==> src/rtl/divu_pkg.sv <==
// Shared types and defaults for the divu_seq restoring divider.
// Optional build macro: DIVU_SEQ_ZERO_DETECT_EN (see divu_seq.sv).
package divu_pkg;

   typedef enum logic [1:0] {
      IDLE = 2'd0,
      RUN  = 2'd1,
      DONE = 2'd2
   } state_t;

   localparam int DW_DEF = 4;
   localparam int VW_DEF = 2;

   // Step counter must hold values up to DW.
   function automatic int cnt_w(input int dw);
      return $clog2(dw + 1);
   endfunction

endpackage

==> src/rtl/divu_step.sv <==
// One combinational restoring-division step: shift in a dividend bit,
// subtract the divisor when it fits, report the resulting quotient bit.
module divu_step
   import divu_pkg::*;
#(
   parameter int VW = VW_DEF
) (
   input  logic [VW:0]   pr_in,
   input  logic [VW-1:0] divisor,
   input  logic          bit_in,
   output logic [VW:0]   pr_out,
   output logic          q_bit
);

   logic [VW+1:0] shifted;
   logic [VW:0]   diff;

   // Compare at full shifted width; only the low VW+1 bits are carried forward.
   always_comb begin
      shifted = {pr_in, bit_in};
      q_bit   = (shifted >= {2'b00, divisor});
      diff    = shifted[VW:0] - {1'b0, divisor};
      pr_out  = q_bit ? diff : shifted[VW:0];
   end

endmodule

==> src/rtl/divu_seq.sv <==
// Sequential unsigned restoring divider, one quotient bit per clock.
// Define DIVU_SEQ_ZERO_DETECT_EN to short-circuit divide-by-zero with div_by_zero flag.
module divu_seq
   import divu_pkg::*;
#(
   parameter int DW = DW_DEF,
   parameter int VW = VW_DEF
) (
   input  logic          clk,
   input  logic          rst,
   input  logic          start,
   input  logic [DW-1:0] dividend,
   input  logic [VW-1:0] divisor,
   output logic          busy,
   output logic          done,
   output logic [DW-1:0] quotient,
   output logic [VW-1:0] remainder,
   output logic          div_by_zero
);

   localparam int            CW   = cnt_w(DW);
   localparam logic [CW-1:0] LAST = CW'(DW - 1);

   state_t        state_q, state_d;
   logic [CW-1:0] cnt_q, cnt_d;
   logic [DW-1:0] dvd_q, dvd_d;
   logic [VW-1:0] dvs_q, dvs_d;
   logic [VW:0]   pr_q, pr_d;
   logic          busy_q, busy_d;
   logic          done_q, done_d;
   logic [DW-1:0] quotient_q, quotient_d;
   logic [VW-1:0] remainder_q, remainder_d;
   logic          dbz_q, dbz_d;

   logic [VW:0]   pr_next;
   logic          q_bit;

   divu_step #(.VW(VW)) u_step (
      .pr_in   (pr_q),
      .divisor (dvs_q),
      .bit_in  (dvd_q[DW-1]),
      .pr_out  (pr_next),
      .q_bit   (q_bit)
   );

   // The dividend register doubles as the quotient: dividend bits leave at
   // the top while quotient bits enter at the bottom.
   always_comb begin
      state_d     = state_q;
      cnt_d       = cnt_q;
      dvd_d       = dvd_q;
      dvs_d       = dvs_q;
      pr_d        = pr_q;
      busy_d      = busy_q;
      done_d      = 1'b0;
      quotient_d  = quotient_q;
      remainder_d = remainder_q;
      dbz_d       = dbz_q;

      case (state_q)
         IDLE, DONE: begin
            if (start) begin
               dvd_d   = dividend;
               dvs_d   = divisor;
               pr_d    = '0;
               cnt_d   = '0;
               state_d = RUN;
               busy_d  = 1'b1;
`ifdef DIVU_SEQ_ZERO_DETECT_EN
               if (divisor == '0) begin
                  state_d     = DONE;
                  busy_d      = 1'b0;
                  done_d      = 1'b1;
                  quotient_d  = '1;
                  remainder_d = dividend[VW-1:0];
                  dbz_d       = 1'b1;
               end
`endif
            end else if (state_q == DONE) begin
               state_d = IDLE;
            end
         end

         RUN: begin
            pr_d  = pr_next;
            dvd_d = {dvd_q[DW-2:0], q_bit};
            cnt_d = cnt_q + 1'b1;
            if (cnt_q == LAST) begin
               state_d     = DONE;
               busy_d      = 1'b0;
               done_d      = 1'b1;
               quotient_d  = {dvd_q[DW-2:0], q_bit};
               remainder_d = pr_next[VW-1:0];
               dbz_d       = 1'b0;
            end
         end

         default: begin
            state_d = IDLE;
            busy_d  = 1'b0;
         end
      endcase
   end

   always_ff @(posedge clk) begin
      dvd_q <= dvd_d;
      dvs_q <= dvs_d;
      pr_q  <= pr_d;
      if (rst) begin
         state_q     <= IDLE;
         cnt_q       <= '0;
         busy_q      <= 1'b0;
         done_q      <= 1'b0;
         quotient_q  <= '0;
         remainder_q <= '0;
         dbz_q       <= 1'b0;
      end else begin
         state_q     <= state_d;
         cnt_q       <= cnt_d;
         busy_q      <= busy_d;
         done_q      <= done_d;
         quotient_q  <= quotient_d;
         remainder_q <= remainder_d;
         dbz_q       <= dbz_d;
      end
   end

   assign busy        = busy_q;
   assign done        = done_q;
   assign quotient    = quotient_q;
   assign remainder   = remainder_q;
   assign div_by_zero = dbz_q;

endmodule

==> config.mk <==
export PLATFORM = asap7
export DESIGN_NAME = divu_seq
export DESIGN_NICKNAME = d
export VERILOG_FILES = /design/src/rtl/divu_pkg.sv /design/src/rtl/divu_step.sv /design/src/rtl/divu_seq.sv
export SDC_FILE = /design/constraint.sdc
export NUM_CORES = 1
export LEC_CHECK = 0
export ABC_AREA = 1
export BUFFER_PORTS_ARGS = -buffer_cell BUFx2_ASAP7_75t_R
export CAP_MARGIN = 20
export CORE_MARGIN = 2.5
export CORE_UTILIZATION = 53
export CORNER = TC
export DETAILED_ROUTE_END_ITERATION = 8
export GPL_TIMING_DRIVEN = 0
export HOLD_SLACK_MARGIN = 15.0
export PLACE_DENSITY = 0.76
export SLEW_MARGIN = 20
export SYNTH_ARGS = -nofsm -noshare
export SYNTH_HDL_FRONTEND = slang
export SYNTH_SLANG_ARGS = --single-unit
==> constraint.sdc <==
# times in ps, capacitances in fF
create_clock -name clk -period 790 [get_ports clk]
set_input_delay 118.5 -clock clk [delete_from_list [all_inputs] [get_ports clk]]
set_output_delay 118.5 -clock clk [all_outputs]
set_load 0.5 [all_outputs]
==> results by group, run 1 <==
Outcome
  • Outcome: complete, no violations

Yosys
  • Area fraction of the dominant cell type after synthesis: 41.2%
  • Register bit total from synthesis: 22
  • Top_reg_cell synth: DFFHQNx1
  • List of most frequent post-synthesis cells: DFFHQNx1, INVx1, NAND2x1
  • Avg Cell Area, Syn: 0.131 um2
  • Mapped Area: 15.6 um2
  • Largest area contributor in the netlist: DFFHQNx1
  • Ys async rst share: 0%
  • Synth area leaders: DFFHQNx1, NAND2x1, AOI21x1
  • Post-synthesis sequential area ratio: 41.2%
  • Most common cell in the netlist: DFFHQNx1
  • Mapped Nets: 129
  • Synth warn: 1
  • Netlist cell types: 25
  • Post-Syn Instances: 119

Clock network
  • PostCTS Resize Cnt: 0
  • CTS tree: built
  • Clock Path Buffers: 2
  • Inserted Clock Buffers: 3
  • CTS hold repair buffers: 0
  • Worst skew pair latency: 47 ps
  • CTS Sinks: 22
  • Clock Tree Root: BUFx2
  • CTS H-tree depth: 1
  • Reg clk slew, reported paths: 36 ps
  • Buffers inserted during post-CTS setup optimization: 0

Detailed routing
  • Total number of vias: 932
  • Drc violations: 0
  • TritonRoute pass-1 iters: 2
  • Post-DR vias/cell: 5.30
  • Wirelength per Cell: 1.44 um
  • Starting DRT DRC Count: 22
  • Post-DRT Antenna Nets: 0
  • Final wirelength: 253 um

Layout
  • Area Growth Syn to Fin: 16.0%
  • Fin cells: 176
  • Share of cells above drive strength 1: 24.6%
  • Final-layout fill cell count: 159
  • N_diodes: 0
  • Nets: 150

STA
  • Max Slew Vio Count: 0
  • Fin crit period: 280 ps
  • Final setup violation count: 0
  • Setup TNS Final: 0 ps
  • RSZ-0062 raised after global routing: no
  • Fmax: 3.58 GHz
  • Final Hold Vio Count: 0
  • Clock Skews: 3.70 ps
  • Final period util: 35.4%
  • Slew margin rel.: 68.9%
  • Final hold slack: 50.0 ps
  • Worst-Margin Slew: 99.4 ps

Critical path
  • CP arrival: 316 ps
  • Worst-path fanout max: 4
  • R2r worst-path depth: 7
  • R2r endpoint: pr_q[1]
  • Kind of critical path: reg2reg
  • RR Startpoint: dvd_q[3]
  • R2r setup slk: 510 ps
  • CP required: 827 ps
  • Crit start category: flop
  • Critical Path Sink Type: flop

Die
  • Die Span Y: 10.4 um
  • # rows: 19
  • Initial cell density of the core: 56.7%
  • I/O pin cnt: 18
  • Die width: 10.4 um
  • Core ar.: 27.4 um2
  • Area of the die: 109 um2

Placed design
  • Port Buffers: 16
  • Gpl congestion: 0.462
  • Placed cell count: 173
  • Post-DP HPWL: 206 um

Global routing
  • Global-route wire length before repair: 415 um
  • All-Layer GR Usage: 2.97%
  • Largest net degree at the start of global routing: 12
  • Grt ovf: 0
  • Vias in the first global route: 938

Power and ir drop
  • Switching pwr: 29.3 uW
  • Internal: 53.5 uW
  • Leak: 0.0142 uW
  • Pwr/cell area: 4590 mW/mm2
  • VDD IR max: 0.00208 V
  • Register share of total power: 52.7%
  • Switching part of the total: 35.4%
  • Combinational Power Share: 30.9%
  • Clock network power share: 16.4%

Worst hold path
  • Hold path cells: 1
  • Hold_sp: dvd_q[2]
  • Hold/Removal Path Class: reg2reg
  • Sink of the worst hold path: dvd_q[2]

Job
  • Max-Cap Viols: 0
## final cells by class
| cell class | instances | area (um2) | area share, % |
|---|---|---|---|
| Timing Repair Buffer | 16 | 1.17 | 6.46 |
| Tap cell | 38 | 1.11 | 6.14 |
| Sequential cell | 22 | 6.42 | 35.5 |
| Multi-Input combinational cell | 71 | 7.81 | 43.3 |
| Tie cell | 1 | 0.0437 | 0.242 |
| Clock buffer | 3 | 0.219 | 1.21 |
| Inverter | 22 | 1.02 | 5.65 |
| Buffer | 3 | 0.262 | 1.45 |
## stage by stage
step / utilization (%) / cell area [um2] / worst slack [ps] / total power, uW
global placement: 65.0 / 17.8 / 513 / 70.6
global route: 65.8 / 18.1 / 492 / 85.9
CTS: 65.8 / 18.1 / 509 / 83.4
detailed placement: 65.0 / 17.8 / 509 / 70.9
floorplan: - / 15.6 / 525 / 67.8
finish: 65.8 / 18.1 / 510 / 82.8
## cell usage in the layout, fill, tap and decap left out, types with 2 or more instances in the layout
cell type / instances
OAI21x1: 10
AO21x1: 6
NOR2x1: 10
AOI22x1: 3
AOI21x1: 10
NAND2x1: 14
BUFx2: 21
NOR2x2: 3
INVx1: 19
OR3x1: 4
DFFHQNx1: 22
INVx2: 2
AND3x1: 2
## sequential cells by signal, summed over array words and instances (netlist names)
| signal | cells |
|---|---|
| dvd_q | 4 |
| done | 1 |
| quotient | 4 |
| cnt_q | 3 |
| remainder | 2 |
| dvs_q | 2 |
| state_q | 2 |
| pr_q | 3 |
| busy | 1 |
## critical path, stage by stage, from the launching register on
cell	delay, ps
DFFHQNx1	75
INVx1	19
NOR2x1	16
FAx1	54
NOR2x1	47
NAND2x1	31
NAND2x1	14
OAI21x1	13
## kinds of logic (layout without fill, tap and decap cells)
kind of cell    count (synthesis)  count (layout)  share of synthesized area [%]
simple gates                   37              37                           24.1
compound gates                 31              31                           22.8
buf+inv                        25              44                           8.25
flops                          22              22                           41.2
xor+xnor                        2               2                           2.06
fa+ha+maj                       1               1                           1.31
other cells                     1               1                          0.281
## metal layers
| metal | part of all wire [%] | vias up | wire length (um) | GRT usage (%) |
|---|---|---|---|---|
| M1 | - | 409 | - | - |
| M2 | 39 | 487 | 98 | 5.53 |
| M3 | 49 | 26 | 125 | 6.04 |
| M4 | 7.5 | 10 | 19 | 1.76 |
| M5 | 3.6 | 0 | 9 | 1.15 |
| M6 | 0 | 0 | 0 | 0 |
| M7 | 0 | - | 0 | 0 |
## power by group through the flow
| stage | sequential [uW] | combinational, uW | clock, uW |
|---|---|---|---|
| 2_1_floorplan | 44.9 | 22.9 | 0 |
| 3_3_place_gp | 45.2 | 25.4 | 0 |
| 3_5_place_dp | 45.2 | 25.7 | 0 |
| 4_1_cts | 43.7 | 25.9 | 13.7 |
| 5_1_grt | 44.0 | 27.1 | 14.8 |
| 6_report | 43.7 | 25.6 | 13.6 |
## worst max-delay path by stage
stage                   from      endpoint  slack, ps  cells after the start
floorplan           dvd_q[3]  remainder[1]        525                      7
global placement    dvd_q[3]  remainder[1]        513                      7
detailed placement  dvd_q[3]  remainder[1]        509                      7
CTS                 dvd_q[3]       pr_q[1]        509                      7
finish              dvd_q[3]       pr_q[1]        510                      7
global route        dvd_q[3]       pr_q[1]        492                      7
(Power assumes the default switching activity.)
==> inputs of run 2 (changes only) <==
clock period = 260 ps   (was 790 ps; I/O delays follow)
==> results by group, run 2 (same netlist as run 1, synthesis figures left out) <==
Die
  • Initial cell density of the core: 56.7% (unchanged)
  • Core ar.: 27.4 um2 (unchanged)
  • # rows: 19 (unchanged)
  • Die width: 10.4 um (unchanged)
  • Die Span Y: 10.4 um (unchanged)
  • I/O pin cnt: 18 (unchanged)
  • Area of the die: 109 um2 (unchanged)

Clock network
  • Inserted Clock Buffers: 3 (unchanged)
  • Clock Tree Root: BUFx2
  • PostCTS Resize Cnt: 0 (unchanged)
  • CTS Sinks: 22 (unchanged)
  • Worst skew pair latency: 49 ps (+2 ps)
  • Clock Path Buffers: 2 (unchanged)
  • Reg clk slew, reported paths: 39 ps (+3 ps)
  • CTS tree: built
  • CTS H-tree depth: 1 (unchanged)

Critical path
  • Critical Path Sink Type: flop
  • R2r endpoint: remainder[0]
  • CP max-delay cell: DFFHQNx1
  • CP delay by family, top: flip-flops
  • Critical Path Sink: remainder[0]
  • CP dominant cell by count: NOR2x1
  • Worst-path fanout max: 4 (unchanged)
  • Crit start category: flop
  • CP arrival: 276 ps (-40 ps)
  • Critical path depth: 7 (unchanged)
  • RR Startpoint: dvd_q[3]
  • Worst Setup SP: dvd_q[3]
  • R2r setup slk: 18 ps (-493 ps)
  • Critical path cell sequence: INVx1, NOR2x1, FAx1, NOR2x1, NOR2x1, OAI21x1, AOI21x1
  • CP required: 294 ps (-533 ps)
  • Slowest stage delay, CP: 75 ps (about the same)
  • Crit path buffers/inverters: 1 (unchanged)
  • Kind of critical path: reg2reg
  • R2r worst-path depth: 7 (unchanged)

Global routing
  • Global-route wire length before repair: 430 um (+3.6%)
  • Largest net degree at the start of global routing: 13 (+1)
  • Grt ovf: 0 (unchanged)
  • All-Layer GR Usage: 3.02% (+0.051 points)
  • Vias in the first global route: 1008 (+7.5%)

STA
  • Clock Skews: 4.83 ps (+1.12 ps)
  • Final Hold Vio Count: 0 (unchanged)
  • Fin worst setup slack: 17.9 ps (-493 ps)
  • Final period util: 93.1% (+58 points)
  • RSZ-0062 raised after global routing: no
  • Slew margin rel.: 79.4% (+10 points)
  • Worst-Margin Slew: 66.0 ps (-33.4 ps)
  • Final setup violation count: 0 (unchanged)
  • Fin crit period: 242 ps (-37.4 ps)
  • Fmax: 4.13 GHz (+15%)
  • Max Slew Vio Count: 0 (unchanged)

Placed design
  • Gpl congestion: 0.462 (about the same)
  • Post-DP HPWL: 211 um (+2.1%)
  • Area post-placement: 17.8 um2 (unchanged)
  • Port Buffers: 16 (unchanged)
  • Post-Place Worst Slack: -19.5 ps (-529 ps)

Detailed routing
  • Starting DRT DRC Count: 4 (-82%)
  • Wirelength per Cell: 1.38 um (-4.0%)
  • Final wirelength: 254 um (+0.40%)
  • Drc violations: 0 (unchanged)
  • Total number of vias: 997 (+7.0%)
  • Post-DRT Antenna Nets: 0 (unchanged)
  • Post-DR vias/cell: 5.42 (+2.3%)
  • TritonRoute pass-1 iters: 4 (+2)

Layout
  • Highest-count cells in the layout ignoring fill and taps: BUFx2, DFFHQNx1, INVx1
  • N_diodes: 0 (unchanged)
  • Area Growth Syn to Fin: 20.1%
  • Share of cells above drive strength 1: 28.8% (+4.1 points)
  • Final-layout fill cell count: 163 (+2.5%)
  • Most common library cell in the layout ignoring fill and taps: BUFx2
  • Post-Layout Inst Area: 18.7 um2 (+3.6%)
  • Nets: 157 (+4.7%)
  • Util after Layout: 68.2% (+2.3 points)

Power and ir drop
  • Leak: 0.0148 uW (+4.6%)
  • Pwr/cell area: 14100 mW/mm2 (+210%)
  • VDD IR max: 0.00709 V (+240%)
  • Total Power: 264 uW (+220%)

Outcome
  • Outcome: complete, no violations

Worst hold path
  • Hold/Removal Path Class: in2reg

Job
  • Max-Cap Viols: 0 (unchanged)
[run 2: worst min path at each step]
| stage | slack [ps] | from | end | cells past startpoint |
|---|---|---|---|---|
| 5_1_grt | 16 | divisor[1] | dvs_q[1] | 3 |
| 4_1_cts | 18 | start | dvs_q[1] | 3 |
| 3_3_place_gp | 51 | dvd_q[2] | dvd_q[2] | 1 |
| 3_5_place_dp | 52 | dvd_q[2] | dvd_q[2] | 1 |
| 2_1_floorplan | 45 | dividend[1] | dvd_q[1] | 2 |
| 6_report | 19 | start | dvs_q[1] | 3 |
[run 2: area by class of cell]
class | instances | area (um2) | share of cell area (%)
Multi-Input combinational cell | 71 | 7.81 | 41.8
Sequential cell | 22 | 6.42 | 34.3
Timing Repair Buffer | 23 | 1.69 | 9.05
Tap cell | 38 | 1.11 | 5.93
Inverter | 22 | 1.02 | 5.46
Clock buffer | 4 | 0.335 | 1.79
Buffer | 3 | 0.262 | 1.40
Tie cell | 1 | 0.0437 | 0.234
[run 2: per-layer routing]
metal	global-route usage (%)	up-vias	wire, um
M1	-	424	-
M2	5.60	510	91
M3	6.02	51	125
M4	1.86	12	27
M5	1.29	0	9
M6	0	0	0
M7	0	-	0
[run 2: tightest hold or removal path, stage by stage]
cell and delay, ps:
BUFx2 16, AND3x1 15, AO21x1 18
[run 2: through the flow]
step           hold slack, ps  std cells  setup TNS, ps
3_3_place_gp             51.5        173          -92.7
5_1_grt                  16.1        184              0
4_1_cts                  18.1        184              0
6_report                 19.1        184              0
2_1_floorplan            45.1        119          -9.83
3_5_place_dp             51.7        173           -103
[run 2: repair_timing]
item | 4_1_cts | 5_1_grt
setup buffers | 1 | 0
hold endpoints to repair | 7 | 0
setup endpoints to repair | 7 | 0
hold buffers | 6 | 0
[run 2: where the power goes]
group / internal, uW / switching, uW
Clock: 19.0 / 30.9
Sequential: 120 / 13.0
Combinational: 33.4 / 47.8
==> inputs of run 3 (changes only) <==
CORE_UTILIZATION = 49   (was 53)
PLACE_DENSITY = 0.72   (was 0.76)
==> results by group, run 3 (same netlist as run 1, synthesis figures left out) <==
Power and ir drop
  • Combinational Power Share: 31.8% (+1.0 points)
  • Pwr/cell area: 13700 mW/mm2 (-2.6%)
  • Register share of total power: 51.9% (+1.5 points)
  • Internal: 165 uW (-3.9%)
  • Switching pwr: 90.6 uW (-1.1%)
  • Total Power: 256 uW (-3.0%)
  • Switching part of the total: 35.4% (+0.67 points)
  • VDD IR max: 0.00706 V (-0.45%)
  • Clock network power share: 16.3% (-2.6 points)
  • Leak: 0.0147 uW (-0.92%)

STA
  • Fmax: 4.12 GHz (-0.31%)
  • Max Slew Vio Count: 0 (unchanged)
  • Final period util: 93.4% (+0.28 points)
  • Slew margin rel.: 80.4% (+1.1 points)
  • RSZ-0062 raised after global routing: no
  • Clock Skews: 3.77 ps (-1.06 ps)
  • Worst-Margin Slew: 62.6 ps (-3.39 ps)
  • Setup TNS Final: 0 ps (unchanged)
  • Fin crit period: 243 ps (+0.740 ps)
  • Final hold slack: 19.3 ps (+0.197 ps)
  • Final setup violation count: 0 (unchanged)
  • Fin worst setup slack: 17.1 ps (-0.741 ps)
  • Final Hold Vio Count: 0 (unchanged)

Placed design
  • Port Buffers: 16 (unchanged)
  • Post-DP HPWL: 215 um (+1.9%)
  • Gpl congestion: 0.456 (-1.3%)
  • Post-Place Worst Slack: -17.6 ps (+1.90 ps)
  • Area post-placement: 17.9 um2 (+0.33%)

Detailed routing
  • Total number of vias: 982 (-1.5%)
  • TritonRoute pass-1 iters: 2 (-2)
  • Final wirelength: 258 um (+1.6%)
  • M2 wire length: 94 um (+3.3%)
  • Starting DRT DRC Count: 25 (+21)
  • M4 WL: 19 um (-30%)
  • M3 wire length: 134 um (+7.2%)
  • Post-DR vias/cell: 5.31 (-2.0%)
  • Post-DRT Antenna Nets: 0 (unchanged)
  • Wirelength per Cell: 1.39 um (+1.0%)
  • Drc violations: 0 (unchanged)

Layout
  • Share of cells above drive strength 1: 28.3% (-0.49 points)
  • Post-Layout Inst Area: 18.6 um2 (-0.31%)
  • N_diodes: 0 (unchanged)
  • Most common library cell in the layout ignoring fill and taps: BUFx2
  • Highest-count cells in the layout ignoring fill and taps: BUFx2, DFFHQNx1, INVx1
  • Nets: 157 (unchanged)
  • Area Growth Syn to Fin: 19.8%

Critical path
  • Kind of critical path: reg2reg
  • Crit start category: flop
  • CP arrival: 277 ps (about the same)
  • Critical Path Sink Type: flop
  • CP required: 294 ps (about the same)
  • Worst-path fanout max: 4 (unchanged)

Global routing
  • All-Layer GR Usage: 3.06% (+0.044 points)
  • Largest net degree at the start of global routing: 12 (-1)
  • GR peak layer: M3
  • M3 Use GR: 6.45% (+0.44 points)
  • M4 usage: 1.46% (-0.40 points)
  • Vias in the first global route: 1007 (-0.099%)
  • Grt ovf: 0 (unchanged)
  • M2 GRT Util: 5.63% (+0.035 points)
  • Global-route wire length before repair: 444 um (+3.3%)

Clock network
  • CTS Sinks: 22 (unchanged)
  • Worst skew pair latency: 48 ps (about the same)
  • CTS tree: built
  • Clock Tree Root: BUFx2
  • Clock Path Buffers: 2 (unchanged)
  • Reg clk slew, reported paths: 36 ps (-3 ps)
  • Inserted Clock Buffers: 3 (unchanged)
  • CTS H-tree depth: 1 (unchanged)

Die
  • Initial cell density of the core: 51.8% (-4.9 points)
  • # rows: 20 (+1)
  • Die width: 10.6 um (+2.1%)
  • Die Span Y: 10.6 um (+2.1%)
  • Area of the die: 113 um2 (+4.2%)
  • Core ar.: 30.0 um2 (+9.5%)
  • I/O pin cnt: 18 (unchanged)

Outcome
  • Outcome: complete, no violations

Job
  • Max-Cap Viols: 0 (unchanged)

Worst hold path
  • Hold/Removal Path Class: in2reg
[run 3: changes by cell type in the layout (fill, tap and decap cells not counted)]
cell	previous run	this run
BUFx4f	2	1
[run 3: what timing repair did]
| item | in CTS | in global routing |
|---|---|---|
| endpoints found under the hold margin | 6 | 0 |
| setup endpoints to repair | 7 | 0 |
| setup buffers | 1 | 0 |
| hold buffers | 6 | 0 |
| gates resized for setup | 0 | 0 |
[run 3: worst paths after layout]
check	slack, ps	start	end	cells after the start
worst max register to register	17	dvd_q[3]	quotient[0]	6
worst min-delay path	19	divisor[1]	dvs_q[1]	3
worst min register to register	50	dvd_q[0]	dvd_q[0]	1
worst max-delay path	17	dvd_q[3]	quotient[0]	6
[run 3: worst max-delay path, stage by stage, from the launching register on]
cell and delay [ps]:
DFFHQNx1 74, INVx1 19, NOR2x1 16, FAx1 34, NOR2x1 34, OR3x1 38
AOI21x1 13
[run 3: layout make-up]
type / count / area (um2)
buffer: 3 / 0.262
clock buffer: 3 / 0.219
fill: 171 / 11.4
inverter: 22 / 1.02
multi-input combinational: 71 / 7.81
sequential: 22 / 6.42
tap: 40 / 1.17
tie: 1 / 0.0437
timing repair buffer: 23 / 1.69
[run 3: stage by stage]
step / utilization (%) / instances
after global routing: 62.0 / 185
after floorplan: - / 119
after detailed placement: 59.6 / 175
after global placement: 59.6 / 175
after CTS: 62.0 / 185
final: 62.0 / 185
[run 3: power groups by stage]
stage / sequential, uW / clock [uW] / combinational, uW
global route: 134 / 45.6 / 86.0
floorplan: 136 / 0 / 69.8
global placement: 137 / 0 / 77.3
detailed placement: 138 / 0 / 78.2
finish: 133 / 41.6 / 81.4
CTS: 133 / 42.0 / 82.0
[run 3: metal layers]
| metal | up-vias | part of all wire (%) |
|---|---|---|
| M5 | 0 | 3.9 |
| M6 | 0 | 0 |
| M3 | 33 | 52 |
| M4 | 15 | 7.4 |
| M1 | 423 | - |
| M7 | - | 0 |
| M2 | 511 | 36 |
